[config.mk]
export PLATFORM = ihp-sg13g2
export DESIGN_NAME = uart_rx_deserializer
export DESIGN_NICKNAME = d
export VERILOG_FILES = /design/src/rtl/uart_rx_deserializer.sv
export SDC_FILE = /design/constraint.sdc
export NUM_CORES = 1
export LEC_CHECK = 0
export CAP_MARGIN = 0
export CELL_PAD_IN_SITES_DETAIL_PLACEMENT = 1
export CELL_PAD_IN_SITES_GLOBAL_PLACEMENT = 2
export CORE_MARGIN = 20
export CORE_UTILIZATION = 45
export DETAILED_ROUTE_END_ITERATION = 10
export DONT_BUFFER_PORTS = 1
export GPL_TIMING_DRIVEN = 0
export PLACE_DENSITY_LB_ADDON = 0.1
export SLEW_MARGIN = 20
export SYNTH_ARGS = -nofsm -noshare
export SYNTH_HDL_FRONTEND = slang
export SYNTH_SLANG_ARGS = --single-unit
[constraint.sdc]
create_clock -name clk -period 2.5 [get_ports clk]
set_input_delay 0.25 -clock clk [delete_from_list [all_inputs] [get_ports clk]]
set_output_delay 0.25 -clock clk [all_outputs]
set_load 0.03 [all_outputs]
[src/rtl/uart_rx_deserializer.sv]
// Receive-side deserializer of the 16550-style UART: oversampled start/data/parity/stop
// recovery from the RX pin, one FIFO push (or overrun pulse) per character with LSR status.
module uart_rx_deserializer #(
   parameter int unsigned OVERSAMPLE  = 16,
   parameter int unsigned SYNC_STAGES = 2
) (
   input  logic       clk,
   input  logic       rst,
   input  logic       baud_pulse,
   input  logic       rx_i,
   input  logic [1:0] wls_i,
   input  logic       pen_i,
   input  logic       eps_i,
   input  logic       stick_parity_i,
   input  logic       rx_fifo_full_i,
   output logic       push_o,
   output logic [7:0] data_o,
   output logic       pe_o,
   output logic       fe_o,
   output logic       bi_o,
   output logic       oe_o,
   output logic       busy_o
);

   localparam int unsigned TICK_W = $clog2(OVERSAMPLE + 1);
   localparam logic [TICK_W-1:0] HALF_TICK = TICK_W'(OVERSAMPLE / 2);
   localparam logic [TICK_W-1:0] FULL_TICK = TICK_W'(OVERSAMPLE);

   typedef enum logic [2:0] {
      IDLE      = 3'd0,
      START     = 3'd1,
      DATA      = 3'd2,
      PARITY    = 3'd3,
      STOP      = 3'd4,
      WAIT_IDLE = 3'd5
   } state_t;

   state_t              state_q, state_d;
   logic [SYNC_STAGES-1:0] sync_q;
   logic                rx_s;
   logic [TICK_W-1:0]   tick_q, tick_d, tick_inc;
   logic [2:0]          bit_q, bit_d, last_bit;
   logic [7:0]          sh_q, sh_d;
   logic [1:0]          wls_q, wls_d;
   logic                pen_q, pen_d, eps_q, eps_d, stick_q, stick_d;
   logic                par_bit_q, par_bit_d, perr_q, perr_d;
   logic                exp_par, ferr, brk;
   logic                push_q, push_d, oe_q, oe_d;
   logic                pe_q, pe_d, fe_q, fe_d, bi_q, bi_d;
   logic [7:0]          data_q, data_d;

   // Metastability synchronizer; idles high so reset never looks like a start bit
   always_ff @(posedge clk or posedge rst) begin
      if (rst) sync_q <= '1;
      else     sync_q <= {sync_q[SYNC_STAGES-2:0], rx_i};
   end
   assign rx_s = sync_q[SYNC_STAGES-1];

   assign tick_inc = tick_q + TICK_W'(1);
   assign last_bit = 3'd4 + {1'b0, wls_q};
   assign exp_par  = stick_q ? ~eps_q : (eps_q ? ^sh_q : ~(^sh_q));
   assign ferr     = ~rx_s;
   assign brk      = ~rx_s && (sh_q == 8'h00) && (!pen_q || !par_bit_q);

   always_ff @(posedge clk or posedge rst) begin
      if (rst) begin
         state_q   <= IDLE;
         tick_q    <= '0;
         bit_q     <= '0;
         sh_q      <= '0;
         wls_q     <= '0;
         pen_q     <= 1'b0;
         eps_q     <= 1'b0;
         stick_q   <= 1'b0;
         par_bit_q <= 1'b0;
         perr_q    <= 1'b0;
         push_q    <= 1'b0;
         oe_q      <= 1'b0;
         pe_q      <= 1'b0;
         fe_q      <= 1'b0;
         bi_q      <= 1'b0;
         data_q    <= 8'h00;
      end else begin
         state_q   <= state_d;
         tick_q    <= tick_d;
         bit_q     <= bit_d;
         sh_q      <= sh_d;
         wls_q     <= wls_d;
         pen_q     <= pen_d;
         eps_q     <= eps_d;
         stick_q   <= stick_d;
         par_bit_q <= par_bit_d;
         perr_q    <= perr_d;
         push_q    <= push_d;
         oe_q      <= oe_d;
         pe_q      <= pe_d;
         fe_q      <= fe_d;
         bi_q      <= bi_d;
         data_q    <= data_d;
      end
   end

   always_comb begin
      state_d   = state_q;
      tick_d    = tick_q;
      bit_d     = bit_q;
      sh_d      = sh_q;
      wls_d     = wls_q;
      pen_d     = pen_q;
      eps_d     = eps_q;
      stick_d   = stick_q;
      par_bit_d = par_bit_q;
      perr_d    = perr_q;
      push_d    = 1'b0;
      oe_d      = 1'b0;
      pe_d      = 1'b0;
      fe_d      = 1'b0;
      bi_d      = 1'b0;
      data_d    = data_q;

      if (baud_pulse) begin
         case (state_q)
            IDLE: begin
               if (!rx_s) begin
                  state_d   = START;
                  tick_d    = TICK_W'(1);
                  wls_d     = wls_i;
                  pen_d     = pen_i;
                  eps_d     = eps_i;
                  stick_d   = stick_parity_i;
                  sh_d      = 8'h00;
                  par_bit_d = 1'b0;
                  perr_d    = 1'b0;
               end
            end
            START: begin
               if (tick_inc == HALF_TICK) begin
                  tick_d  = '0;
                  bit_d   = '0;
                  state_d = rx_s ? IDLE : DATA;
               end else begin
                  tick_d = tick_inc;
               end
            end
            DATA: begin
               if (tick_inc == FULL_TICK) begin
                  tick_d        = '0;
                  sh_d[bit_q]   = rx_s;
                  if (bit_q == last_bit) state_d = pen_q ? PARITY : STOP;
                  else                   bit_d   = bit_q + 3'd1;
               end else begin
                  tick_d = tick_inc;
               end
            end
            PARITY: begin
               if (tick_inc == FULL_TICK) begin
                  tick_d    = '0;
                  par_bit_d = rx_s;
                  perr_d    = (rx_s != exp_par);
                  state_d   = STOP;
               end else begin
                  tick_d = tick_inc;
               end
            end
            STOP: begin
               // Character completes here; a full FIFO turns the push into an overrun
               if (tick_inc == FULL_TICK) begin
                  tick_d = '0;
                  pe_d   = perr_q;
                  fe_d   = ferr;
                  bi_d   = brk;
                  if (rx_fifo_full_i) begin
                     oe_d = 1'b1;
                  end else begin
                     push_d = 1'b1;
                     data_d = brk ? 8'h00 : sh_q;
                  end
                  state_d = (ferr || brk) ? WAIT_IDLE : IDLE;
               end else begin
                  tick_d = tick_inc;
               end
            end
            WAIT_IDLE: begin
               if (rx_s) state_d = IDLE;
            end
            default: state_d = IDLE;
         endcase
      end
   end

   assign push_o = push_q;
   assign oe_o   = oe_q;
   assign pe_o   = pe_q;
   assign fe_o   = fe_q;
   assign bi_o   = bi_q;
   assign data_o = data_q;
   assign busy_o = (state_q != IDLE);

endmodule

==> results of run 1 <==
## logic make-up after synthesis
logic type | count (synthesis) | share of synthesized area (%)
AO/OA/AOI/OAI | 54 | 12.7
buffers and inverters | 22 | 5.81
AND/OR/NAND/NOR | 83 | 20.3
multiplexers | 14 | 6.45
XOR/XNOR | 10 | 3.69
flip-flops | 41 | 51.0
## path summary, 6_finish.rpt
kind	depth (start not counted)	endpoint	start
worst max-delay path	9	data_o[4]	tick_q[0]
worst min-delay path	1	sync_q[0]	rx_i
worst max register to register	9	data_o[4]	tick_q[0]
worst min register to register	0	sync_q[1]	sync_q[0]
max in group asynchronous	4	bi_o	rst
min in group asynchronous	2	perr_q	rst
## per-layer routing
| layer | GRT usage (%) | up-vias | routed length (um) |
|---|---|---|---|
| Metal3 | 8.98 | 15 | 3100 |
| Metal2 | 16.4 | 846 | 4270 |
| Metal1 | - | 870 | - |
| Metal5 | 0 | - | 0 |
| Metal4 | 0 | 0 | 76 |
## cells in the mapped netlist, types with 6 or more instances
| cell | number | area [sq um] |
|---|---|---|
| dfrbpq_1 | 41 | 2010 |
| o21ai_1 | 36 | 327 |
| nor2_1 | 16 | 116 |
| a21oi_1 | 14 | 127 |
| mux2_1 | 14 | 254 |
| nand3_1 | 14 | 127 |
| inv_1 | 11 | 59.9 |
| nand2_1 | 9 | 65.3 |
| nand2b_1 | 7 | 63.5 |
| nor2b_1 | 7 | 63.5 |
| xnor2_1 | 7 | 102 |
| buf_1 | 6 | 43.5 |
## power by group
group	switching, W	internal (W)	total, W
clock network	0.000163	0.000141	0.000304
logic	0.000306	0.000236	0.000542
registers	0.0000678	0.00102	0.00109
total	0.000536	0.00140	0.00194
## worst max-delay path, cell delays in order, from the launching register on
cell and delay (ps):
dfrbpq_1 190, buf_8 70, buf_1 140, nand3b_1 210, nor3_2 150, and3_1 180, nor2b_2 130, buf_8 80
buf_1 210, mux2_1 220
## cell usage in the layout (no fill, tap or decap), types with 4 or more instances in the layout
| master | instances |
|---|---|
| a21oi_1 | 14 |
| and2_1 | 4 |
| buf_1 | 22 |
| buf_4 | 9 |
| dfrbpq_1 | 41 |
| inv_1 | 18 |
| mux2_1 | 14 |
| nand2_1 | 9 |
| nand2b_1 | 7 |
| nand3_1 | 14 |
| nand3b_1 | 4 |
| nor2_1 | 16 |
| nor2b_1 | 7 |
| o21ai_1 | 36 |
| or4_1 | 4 |
| xnor2_1 | 7 |
## sequential cells by signal (all words and copies together) (netlist names), 2 cells and up
name     flops
data_o       8
sh_q         8
tick_q       5
bit_q        3
state_q      3
sync_q       2
wls_q        2
## area by class of cell
class | instances | area [sq um]
Fill cell | 568 | 4230
Sequential cell | 41 | 2010
Multi-Input combinational cell | 161 | 1700
Buffer | 11 | 169
Clock buffer | 9 | 131
Timing Repair Buffer | 16 | 116
Inverter | 11 | 59.9
Clock inverter | 7 | 38.1
## per-stage QoR
step	total power (W)	worst slack [ps]	cells	hold slack, ps
2_1_floorplan	0.00150	1330	224	184
3_3_place_gp	0.00160	1100	224	185
3_5_place_dp	0.00164	796	240	189
4_1_cts	0.00194	781	256	51.0
5_1_grt	0.00203	670	256	41.8
6_report	0.00194	804	256	63.9
==> impl_metrics.toml, run 1 <==
[floorplanning]
core-area_sq_mm = 0.00845
die_h_um = 134
start_util_pct = 46.6
tapCellCount = 0
die_x_um = 134
rows = 24
die-area_sq_mm = 0.0178
io-pin-count = 24

[power]
p_leak_nw = 260
peakVddDrop_mv = 3.48
cellPowerDensity_mw_per_mm2 = 458

[cts]
cts_max_level = 3
hold_buffers = 0
cts_setup_buffers = 0
insertion_delay_ps = 240
clock-sinks = 41
cts_max_path_buffers = 2
cts_tree = "done"
postCtsResizedCells = 0
cts_inserted_buffers = 9
root_buffer = "buf_4"
clk_pin_slew_ps = 40

[global_routing]
grt_overflow = 0
track_usage_pct = 6.11
grt_pass1_vias = 1809
antenna_found_initial = 0
grt_max_degree = 9
grt_pass1_wl_mm = 12.0

[route]
vias = 1731
drt-total-wl_mm = 7.45
drt_iter0_markers = 74
post_drt_wl_per_cell_um = 29.1
drc = 0
vias_per_cell = 6.76
first_pass_iters = 4
ant_nets = 0

[setup_path]
worstSetupPathType = "reg2reg"
r2r_setup_slack_ps = 800
arrival_ps = 1810
critPathLaunchType = "register"
required_ps = 2610
critPathMaxFanout = 8
crit_path_end_kind = "register"

[sta]
fmax_mhz = 590
post-route-min-period_ps = 1700
final.period_utilization_pct = 67.8
rsz0062_at_grt = "false"
setup_violations = 0
drv_fanout = 0
slew_headroom_pct = 83.2
report.final.slew_viol_count = 0
hold_viol_final = 0
tightest_slew_ps = 421
setup-tns-final_ps = 0
fin_skew_ps = 8.00

[layout]
nNetsFinal = 261
fin_area_sq_mm = 0.00422
area_growth_pct = 7.24
fin_util_pct = 50.0
drive_above_1_share_pct = 7.03
diodes = 0

[synthesis]
avgSynthCellArea_sq_um = 17.6
syn_inst = 224
synth_fp_nets = 234
synth.distinct_cells = 32
synth_ff_type = "dfrbpq_1"
syn_area_sq_mm = 0.00394
seq_area_frac_synth_pct = 51.0
synth_seq_cells = 41
yosysWarnings = 1

[outcome]
status = "completed"

[placement]
placed_area_sq_mm = 0.00405
numPortBuffers = 0
gp_congestion = 0.474
dpl.hpwl_mm = 5.76

[hold_path]
hp-class = "in2reg"

[job]
cap_viol_max_count = 0
Power figures use the tool's default switching activity.
==> run 2: changes to the inputs <==
CORE_UTILIZATION = 38   (was 45)
clock period = 1.5 ns   (was 2.5 ns; I/O delays follow)
==> run 2 against run 1 <==
  * Sequential cell count unchanged
  * Total power increased by 68%
  * Sequential power increased by 67%
  * Via count decreased by 1.2%
  * Hold slack got worse by 25 ps
  * Clock skew decreased by 3.9 ps
  * Setup slack got worse by 720 ps
  * Die area increased by 13%
  * Non-clock buffer count increased by 8
  * Core utilization decreased by 6.5 points
  * Sequential share of layout area decreased by 1.1 points
==> impl_metrics.toml, run 2 (synthesis gave the netlist of run 1 again) <==
[route]
vias = 1710
vias_per_cell = 6.48
post_drt_wl_per_cell_um = 28.5
drc = 0
ant_nets = 0
drt-total-wl_mm = 7.51
first_pass_iters = 4
drt_iter0_markers = 95

[sta]
final.period_utilization_pct = 94.1
slew_headroom_pct = 83.7
hold_viol_final = 0
tightest_slew_ps = 409
setup_violations = 0
fmax_mhz = 708
rsz0062_at_grt = "false"
post-route-min-period_ps = 1410
drv_fanout = 0
fin_skew_ps = 4.10
report.final.slew_viol_count = 0

[floorplanning]
die_x_um = 142
rows = 26
io-pin-count = 24
tapCellCount = 0
core-area_sq_mm = 0.00995
die-area_sq_mm = 0.0201
start_util_pct = 39.6
die_h_um = 142

[cts]
cts_inserted_buffers = 9
cts_max_level = 3
root_buffer = "buf_4"
cts_tree = "done"
clk_pin_slew_ps = 50
insertion_delay_ps = 230
cts_max_path_buffers = 2
clock-sinks = 41

[layout]
nNetsFinal = 269
drive_above_1_share_pct = 9.09
fin_util_pct = 43.4
nFillCells = 687
final_cell_mix = "41 x dfrbpq_1, 36 x o21ai_1, 25 x buf_1, 16 x nor2_1, 16 x inv_1"
mostFrequentLayoutCell = "dfrbpq_1"
area_growth_pct = 9.82
diodes = 0

[setup_path]
critPathLaunchType = "register"
rr_startpoint = "tick_q[0]"
required_ps = 1620
r2r_end = "data_o[1]"
arrival_ps = 1530
r2r_setup_slack_ps = 90
critical_path.startpoint = "tick_q[0]"
critPathMaxFanout = 8
crit_end = "data_o[1]"
reg2regPathDepth = 9
crit_path_end_kind = "register"
worstSetupPathType = "reg2reg"

[global_routing]
grt_pass1_wl_mm = 11.9
antenna_found_initial = 0
metal3_usage_pct = 8.18
grt_pass1_vias = 1832
top_usage_layer = "Metal2"
use_metal4_pct = 0
metal2_usage_pct = 14.1
grt_max_degree = 9
track_usage_pct = 5.39
grt_overflow = 0

[placement]
gp_congestion = 0.472
numPortBuffers = 0
dpl.hpwl_mm = 5.77

[job]
cap_viol_max_count = 0

[power]
p_leak_nw = 348
peakVddDrop_mv = 4.58
fin_total_pwr_w = 0.00325
cellPowerDensity_mw_per_mm2 = 753

[outcome]
status = "completed"

[hold_path]
hp-class = "in2reg"
-- run 2: cell types whose count changed in the layout (fill, tap and decap cells not counted) --
cell,delta
buf_1,+3
dlygate4sd3_1,+3
inv_1,-2
inv_2,+2
and3_1,-1
and3_2,+1
buf_2,+1
buf_4,+1
nand2_1,-1
nand2_2,+1
-- run 2: worst min-delay path by stage --
stage              startpoint   endpoint  slack [ps]  depth (start not counted)
6_report           baud_pulse       fe_o          40                          2
5_1_grt        rx_fifo_full_i     push_o           9                          2
4_1_cts        rx_fifo_full_i     push_o          20                          2
3_5_place_dp        sync_q[0]  sync_q[1]         190                          0
3_3_place_gp        sync_q[0]  sync_q[1]         180                          0
2_1_floorplan       sync_q[0]  sync_q[1]         180                          0
-- run 2: report_power, final --
group | switching (W) | internal [W] | total, W
clock network | 0.000280 | 0.000235 | 0.000515
registers | 0.000113 | 0.00170 | 0.00182
logic | 0.000512 | 0.000410 | 0.000923
-- run 2: layout make-up --
class	instances	area (sq um)	area share, %
Timing Repair Buffer	24	210	4.87
Clock buffer	9	131	3.02
Inverter	11	63.5	1.47
Buffer	11	169	3.90
Sequential cell	41	2010	46.5
Multi-Input combinational cell	161	1700	39.4
Clock inverter	7	38.1	0.881
-- run 2: timing repair --
item,CTS,global route
setup buffers,1,4
gates resized for setup,4,3
endpoints found under the hold margin,3,0
hold buffers,3,0
pin swaps,1,4
setup endpoints to repair,8,19
-- run 2: through the flow --
stage	setup slack (ps)	cells	area [sq um]	hold slack, ps	setup TNS (ps)
after floorplan	374	224	3940	184	0
after global placement	133	224	3940	185	0
after detailed placement	-198	240	4050	189	-1550
after CTS	18.7	260	4290	24.9	0
after global routing	2.32	264	4320	8.56	0
final	88.2	264	4320	38.7	0
-- run 2: worst max-delay path: stages, from the launching register on --
cell	delay, ps
dfrbpq_1	200
buf_8	70
buf_2	110
nand3b_1	150
nor3_2	110
and3_2	180
nor2b_2	120
buf_8	80
buf_4	110
mux2_1	170
-- run 2: routing by layer --
metal,routed length (um),up-vias
Metal4,98,0
Metal2,4250,803
Metal5,0,-
Metal1,-,891
Metal3,3170,16
==> run 3: changes to the inputs <==
clock period = 1.1 ns   (was 1.5 ns; I/O delays follow)
==> run 3 against run 2 <==
  * The run now ends with negative setup slack unresolved
  * Hold slack better by 38 ps
  * Sequential share of layout area down 4.6 points
  * Fmax up 21%
  * Core utilization up 5.2 points
  * Register-to-register slack worse by 160 ps
  * Largest cell class unchanged
==> impl_metrics.toml, run 3 (synthesis gave the netlist of run 1 again) <==
[route]
ant_nets = 0
drc = 0
drt-metal2-wl_mm = 4.94
first_pass_iters = 4
dr_wl_metal3_mm = 3.44
drt_iter0_markers = 102
post_drt_wl_per_cell_um = 28.5
vias_per_cell = 6.21
drt-total-wl_mm = 8.49
vias = 1851
wl_metal4_um = 119

[floorplanning]
io-pin-count = 24
die_h_um = 142
start_util_pct = 39.6
die_x_um = 142
tapCellCount = 0
core-area_sq_mm = 0.00995
die-area_sq_mm = 0.0201
rows = 26

[layout]
final_cells = 298
area_growth_pct = 22.9
nNetsFinal = 303
diodes = 0
nFillCells = 680
mostFrequentLayoutCell = "buf_1"
multiInputGateArea_sq_mm = 0.00178
seqCellArea_sq_mm = 0.00202
final_cell_mix = "41 x buf_1, 36 x o21ai_1, 33 x dfrbpq_1, 16 x inv_1"
fin_area_sq_mm = 0.00484
drive_above_1_share_pct = 21.1

[power]
internal-power_w = 0.00356
peakVddDrop_mv = 8.87
p_clk_share_pct = 13.7
fin_total_pwr_w = 0.00498
comb_power_share_pct = 36.1
switchingPower_w = 0.00143
cellPowerDensity_mw_per_mm2 = 1030
netSwitchingFraction_pct = 28.6
p_leak_nw = 320
seqPwrFrac_pct = 50.2

[placement]
gp_congestion = 0.472
numPortBuffers = 0
place_inst = 240
dpl.hpwl_mm = 5.84
placed_area_sq_mm = 0.00405
place_ws_ps = -588

[setup_path]
required_ps = 1210
path_cells = "buf_8 > buf_16 > o21ai_1 > buf_1 > nand2b_1 > a21oi_2 > a21oi_2 > mux2_1"
crit_family = "compound AO/OA/AOI/OAI gates"
cpMaxStageDelayCell = "dfrbpq_2"
cp.buffers_inverters = 3
worstSetupPathType = "reg2reg"
crit_top_cell = "a21oi_2"
arrival_ps = 1280
crit_path_end_kind = "register"
critPathLaunchType = "register"
max_stage_delay_ps = 210
critPathMaxFanout = 8

[sta]
setup_violations = 25
setup-tns-final_ps = -1150
final.period_utilization_pct = 106
drv_fanout = 0
rsz0062_at_grt = "true"
slew_headroom_pct = 91.1
fin_skew_ps = 4.31
hold_viol_final = 0
tightest_slew_ps = 224
report.final.slew_viol_count = 0
fmax_mhz = 856
post-route-min-period_ps = 1170
setup_ws_ps = -68.8

[global_routing]
antenna_found_initial = 0
grt_pass1_vias = 1908
grt_overflow = 0
grt_max_degree = 9
grt_pass1_wl_mm = 12.8
track_usage_pct = 5.81

[cts]
cts_tree = "done"
clk_pin_slew_ps = 50
cts_max_level = 3
cts_max_path_buffers = 2
insertion_delay_ps = 230
cts_inserted_buffers = 9
clock-sinks = 41
root_buffer = "buf_4"

[hold_path]
hp-class = "in2reg"

[job]
cap_viol_max_count = 0

[outcome]
status = "complete, but fails checks"
violations = "negative setup slack"
-- run 3: worst min-delay path: stages --
cell and delay, ps:
nor2b_1 20, a21o_1 70, a21o_1 70
-- run 3: final timing paths --
| check | end | cells after the start | start | slack [ps] |
|---|---|---|---|---|
| max in group asynchronous | data_o[6] | 4 | rst | 400 |
| min reg2reg | sync_q[1] | 0 | sync_q[0] | 200 |
| max reg2reg | state_q[0] | 8 | state_q[1] | -70 |
| min | state_q[1] | 3 | baud_pulse | 80 |
| min in group asynchronous | sh_q[2] | 3 | rst | 350 |
| max | state_q[0] | 8 | state_q[1] | -70 |
-- run 3: what timing repair did --
item | CTS | global route
setup endpoints to repair | 40 | 31
pin swaps | 22 | 16
cloned | 0 | 0
setup buffers | 26 | 13
hold buffers | 4 | 4
gates resized for setup | 45 | 21
hold endpoints to repair | 6 | 5
-- run 3: power groups by stage --
stage	Combinational [W]	Sequential (W)	Clock, W
floorplan	0.000942	0.00246	0
global placement	0.00115	0.00250	0
detailed placement	0.00123	0.00251	0
CTS	0.00162	0.00249	0.000705
global route	0.00193	0.00252	0.000756
finish	0.00180	0.00250	0.000683
-- run 3: area by class of cell --
cell class / instances / area share [%]
Sequential cell: 41 / 41.8
Multi-Input combinational cell: 161 / 36.9
Timing Repair Buffer: 61 / 13.8
Clock buffer: 9 / 2.70
Buffer: 8 / 2.55
Inverter: 11 / 1.46
Clock inverter: 7 / 0.787
-- run 3: routing by layer --
metal / vias up / share of wire (%) / GRT usage (%)
Metal2: 864 / 58 / 15.6
Metal1: 959 / - / -
Metal3: 28 / 40 / 8.48
Metal4: 0 / 1.4 / 0
Metal5: - / 0 / 0
-- run 3: through the flow --
step / utilization (%) / hold WS [ps]
floorplan: - / 161
global placement: 39.6 / 164
detailed placement: 40.7 / 166
CTS: 46.4 / -64.0
global route: 48.6 / 55.8
finish: 48.6 / 76.4
